File: config.mk
export PLATFORM = asap7
export DESIGN_NAME = commit_trace_buffer
export DESIGN_NICKNAME = d
export VERILOG_FILES = /design/src/rtl/commit_trace_buffer.sv
export SDC_FILE = /design/constraint.sdc
export NUM_CORES = 2
export LEC_CHECK = 0
export BUFFER_PORTS_ARGS = -buffer_cell BUFx4_ASAP7_75t_R
export CAP_MARGIN = 20
export CORE_AREA = 1 1 57 62.8
export CORNER = TC
export DETAILED_ROUTE_END_ITERATION = 7
export DIE_AREA = 0 0 58 63.8
export HOLD_SLACK_MARGIN = 5.0
export PLACE_DENSITY = 0.67
export REMOVE_ABC_BUFFERS = 1
export SETUP_SLACK_MARGIN = 10.0
export SYNTH_ARGS = -nofsm -noshare
export SYNTH_HDL_FRONTEND = slang
export SYNTH_SLANG_ARGS = --single-unit
File: constraint.sdc
# times in ps, capacitances in fF
create_clock -name clk -period 605 [get_ports clk]
set_input_delay 0 -clock clk [delete_from_list [all_inputs] [get_ports clk]]
set_output_delay 0 -clock clk [all_outputs]
set_load 1 [all_outputs]
File: src/rtl/commit_trace_buffer.sv
// Purpose : queues one retire record per cycle from the Wr stage and drains it over a valid/ready trace port.
// Latency : a record pushed into an empty buffer is presented on out_* after the next clock edge (no bypass).
// Backpres: out_* hold while out_valid && !out_ready; near_full asks the pipeline to stall; overflow drops are counted.
//
// Ports:
//   clk, rst (async, active-low)  trace_en, clear (sync flush)
//   cm_*      : commit record from the write-back stage
//   out_*     : registered head record, out_valid/out_ready handshake
//   level, near_full, drop_cnt, conflict_err : status
module commit_trace_buffer #(
   parameter int DEPTH    = 16,
   parameter int HEADROOM = 2,
   parameter int STAMP_W  = 16
) (
   input  logic                     clk,
   input  logic                     rst,
   input  logic                     trace_en,
   input  logic                     clear,
   input  logic                     cm_valid,
   input  logic [31:0]              cm_pc,
   input  logic                     cm_rf_we,
   input  logic [4:0]               cm_rf_addr,
   input  logic [31:0]              cm_rf_data,
   input  logic                     cm_dm_we,
   input  logic [31:0]              cm_dm_addr,
   input  logic [31:0]              cm_dm_data,
   output logic                     out_valid,
   input  logic                     out_ready,
   output logic [STAMP_W-1:0]       out_stamp,
   output logic [31:0]              out_pc,
   output logic [1:0]               out_kind,
   output logic [31:0]              out_addr,
   output logic [31:0]              out_data,
   output logic [$clog2(DEPTH):0]   level,
   output logic                     near_full,
   output logic [15:0]              drop_cnt,
   output logic                     conflict_err
);

   localparam int AW = $clog2(DEPTH);
   localparam int LW = AW + 1;
   localparam logic [LW-1:0] NF_LVL = LW'(DEPTH - HEADROOM);

   typedef struct packed {
      logic [STAMP_W-1:0] stamp;
      logic [31:0]        pc;
      logic [1:0]         kind;
      logic [31:0]        addr;
      logic [31:0]        data;
   } rec_t;

   rec_t               mem [DEPTH];
   rec_t               new_rec;
   rec_t               head_rec;
   rec_t               out_q;
   logic [STAMP_W-1:0] stamp;
   logic [LW-1:0]      wr_ptr, rd_ptr;
   logic [LW-1:0]      wr_ptr_n, rd_ptr_n, level_n;
   logic               push, pop, full, push_ok, drop, rf_eff;

   assign push    = cm_valid && trace_en && !clear;
   assign pop     = out_valid && out_ready;
   assign full    = (level == LW'(DEPTH));
   // A full buffer still accepts when the head leaves in the same cycle.
   assign push_ok = push && (!full || pop);
   assign drop    = push && full && !pop;
   // A write to $0 has no architectural effect.
   assign rf_eff  = cm_rf_we && (cm_rf_addr != 5'd0);

   assign wr_ptr_n = wr_ptr + LW'(push_ok);
   assign rd_ptr_n = rd_ptr + LW'(pop);
   assign level_n  = level + LW'(push_ok) - LW'(pop);

   always_comb begin
      new_rec       = '0;
      new_rec.stamp = stamp;
      new_rec.pc    = cm_pc;
      if (rf_eff) begin
         new_rec.kind = 2'd1;
         new_rec.addr = {27'd0, cm_rf_addr};
         new_rec.data = cm_rf_data;
      end else if (cm_dm_we) begin
         new_rec.kind = 2'd2;
         new_rec.addr = cm_dm_addr;
         new_rec.data = cm_dm_data;
      end
   end

   // When nothing older remains after this cycle's pop, the new head is the
   // record being written right now, so take it straight from the input.
   always_comb begin
      if (rd_ptr_n == wr_ptr)
         head_rec = new_rec;
      else
         head_rec = mem[rd_ptr_n[AW-1:0]];
   end

   always_ff @(posedge clk) begin
      if (push_ok)
         mem[wr_ptr[AW-1:0]] <= new_rec;
   end

   always_ff @(posedge clk or negedge rst) begin
      if (!rst) begin
         stamp        <= '0;
         wr_ptr       <= '0;
         rd_ptr       <= '0;
         level        <= '0;
         near_full    <= 1'b0;
         drop_cnt     <= '0;
         conflict_err <= 1'b0;
         out_valid    <= 1'b0;
         out_q        <= '0;
      end else if (clear) begin
         stamp        <= '0;
         wr_ptr       <= '0;
         rd_ptr       <= '0;
         level        <= '0;
         near_full    <= 1'b0;
         drop_cnt     <= '0;
         conflict_err <= 1'b0;
         out_valid    <= 1'b0;
         out_q        <= '0;
      end else begin
         stamp     <= stamp + STAMP_W'(1);
         wr_ptr    <= wr_ptr_n;
         rd_ptr    <= rd_ptr_n;
         level     <= level_n;
         near_full <= (level_n >= NF_LVL);
         if (drop && (drop_cnt != 16'hFFFF))
            drop_cnt <= drop_cnt + 16'd1;
         if (push && rf_eff && cm_dm_we)
            conflict_err <= 1'b1;
         out_valid <= (level_n != '0);
         out_q     <= (level_n != '0) ? head_rec : '0;
      end
   end

   assign out_stamp = out_q.stamp;
   assign out_pc    = out_q.pc;
   assign out_kind  = out_q.kind;
   assign out_addr  = out_q.addr;
   assign out_data  = out_q.data;

endmodule
==> impl_metrics.yaml <==
outcome:
  status: "complete, but fails checks"
  violations: "max-slew violations"
pwr:
  power_density_mw_per_mm2: 7570
  vdd_drop_max_mv: 4.70
  leakagePower_nw: 1460
placement:
  dpl-instance-area_mm2: 0.00138
  io_buffers: 278
  globalplace.congestion: 0.558
  dp_hpwl_mm: 19.3
synth:
  synth_commonest_cells: "OA21x2, DFFHQNx1, AO21x1"
  synth_area_per_cell_um2: 0.142
  synth_xor_area_share_pct: 0.320
  synthCells: 9647
  synth.distinct_cells: 34
  yosys.area_share.simple_pct: 14.1
  synth-compound-area-share_pct: 35.8
  ys_warn_count: 1
  async_reset_ff_share_pct: 8.25
  yosysTopAreaCell: "DFFHQNx1"
  synth_area_mm2: 0.00137
  yosysSeqAreaShare_pct: 43.3
  synth_comb_area_leader: "compound AO/OA/AOI/OAI gates"
  yosys.area.top_type_share_pct: 38.7
  synth-seq-cells: 1988
  synth_area_leaders: "DFFHQNx1, OA21x2, AOI211x1"
  synthFlopType: "DFFHQNx1"
  synth_fa_ha_area_share_pct: 0.0149
  yosysMostFrequentCell: "OA21x2"
die:
  row_count: 228
  die_w_um: 58
  ios: 279
  die_y_um: 63.8
  initial_core_util_pct: 39.9
  dieArea_mm2: 0.00370
  core_area_mm2: 0.00344
worst_setup_path:
  required_ps: 717
  path_cells: "INVx1, OR3x1, OA21x2, AOI21x1, NOR2x1, FAx1, AND4x1, AO21x1, XNOR2x2, AND4x1, AOI21x1, BUFx3, BUFx6f, OA211x2"
  criticalPathCategory: "reg -> reg"
  cpMaxStageDelayCell: "DFFASRHQNx1"
  critPathMaxFanout: 30
  critPathCaptureType: "flip-flop"
  worst-path-buf-inv: 3
  worstPathArrival_ps: 671
  slowest_delay_ps: 76
  cp_top_family: "compound AO/OA/AOI/OAI gates"
  startpoint_type: "flip-flop"
sta:
  worst_pin_slew_ps: 342
  grt_setup_unrepaired: "no"
  finalCritPeriodShare_pct: 92.4
  finalSetupTns_ps: 0
  slew_headroom_pct: -6.77
  fin_crit_ps: 559
  drv_slew: 39
  finalClockSkew_ps: 17.1
  finalSetupViolCount: 0
  finalHoldViolations: 0
  hold_slack_ps: 19.6
  fmax_ghz: 1.79
cells_and_area:
  finalNetCount: 10300
  areaGrowthSynthToFinish_pct: 8.93
  final_util_pct: 43.4
  drive_above_1_share_pct: 37.9
  antenna_cells: 0
  final_cell_area_mm2: 0.00150
hold_path:
  hp-class: "in -> reg"
clock_network:
  hold_buffers: 760
  cts_setup_buffers: 0
  htree_levels: 3
  cts-buffers-inserted: 112
  cts_max_path_buffers: 4
  clk_pin_slew_ps: 18
  cts_sinks: 1988
  root_buffer: "BUFx16f"
  clk_latency_ps: 127
  cts_tree: "done"
grt:
  grt_pass1_wl_mm: 51.2
  grt_overflow: 0
  grt_max_degree: 116
  grt_pass1_vias: 85800
  track_usage_pct: 10.9
route:
  route.vias.total: 95200
  wl_mm: 34.9
  wire_per_inst_um: 3.18
  drc: 0
  drtIter0Drc: 1853
  viasPerCell: 8.67
  first_pass_iters: 4
  ant_nets: 0
flow_run:
  drv_cap: 0
## path summary, 6_finish.rpt
kind	from	endpoint	slack, ps	depth (start not counted)
min in group asynchronous	rst	out_data[15]	29	9
worst min register to register	mem[10][112]	mem[10][112]	54	1
worst min-delay path	cm_rf_data[29]	mem[3][29]	20	7
max in group asynchronous	rst	out_pc[5]	499	9
worst max-delay path	level[2]	out_data[24]	46	14
worst max register to register	level[2]	out_data[24]	46	14
## per-layer routing
metal / vias to the layer above / wire length (um) / global-route usage (%)
M7: - / 0 / 0
M6: 0 / 0 / 0
M5: 0 / 554 / 1.21
M4: 405 / 3610 / 2.03
M3: 5797 / 17400 / 23.2
M2: 54300 / 13400 / 26.4
M1: 34600 / - / -
## worst min-delay path, stage by stage
cell and delay (ps):
BUFx2 15, BUFx4 24, BUFx2 18, AO21x1 20
BUFx2 18, BUFx2 32, OA21x2 31
## state kept, by name, summed over array words and instances (netlist names)
name          count
conflict_err      1
drop_cnt         16
level             5
mem            1824
near_full         1
out_addr         32
out_data         32
out_kind          2
out_pc           32
out_stamp        16
out_valid         1
rd_ptr            5
stamp            16
wr_ptr            5
## layout make-up
type,count,area [um^2]
Fill cell,15300,1950
Multi-Input combinational cell,6469,688
Sequential cell,1988,594
Timing Repair Buffer,1303,117
Clock buffer,170,57.8
Tap cell,686,20.0
Tie cell,164,7.17
Inverter,163,7.16
Clock inverter,34,3.50
## cells by family (layout without fill, tap and decap cells)
family / after synthesis / count (layout)
xor+xnor: 27 / 27
compound gates: 4282 / 4282
other cells: 1 / 164
buf+inv: 1189 / 1670
fa+ha+maj: 1 / 1
flops: 1988 / 1988
simple gates: 2159 / 2159
## layout by cell type (no fill, tap or decap), types with 164 or more instances in the layout
cell,instances
AO21x1,1018
NOR2x1,990
DFFHQNx1,1824
NAND2x1,868
BUFx2,773
BUFx4,277
DFFASRHQNx1,164
TIEHIx1,164
OA21x2,2205
AOI211x1,912
## where the power goes
part	internal, W	switching (W)	leakage [nW]
logic	0.00134	0.00173	949
registers	0.00440	0.000266	416
clock network	0.00215	0.00142	96.1
total	0.00789	0.00342	1460
## through the flow
step           instances  setup slack, ps  power [W]
2_1_floorplan       8784            -8386    0.00737
3_3_place_gp       10000             48.6    0.00775
3_5_place_dp       10000             57.1    0.00777
4_1_cts            11000             54.0     0.0113
5_1_grt            11000             36.4     0.0116
6_report           11000             46.1     0.0113
(Power assumes the default switching activity.)
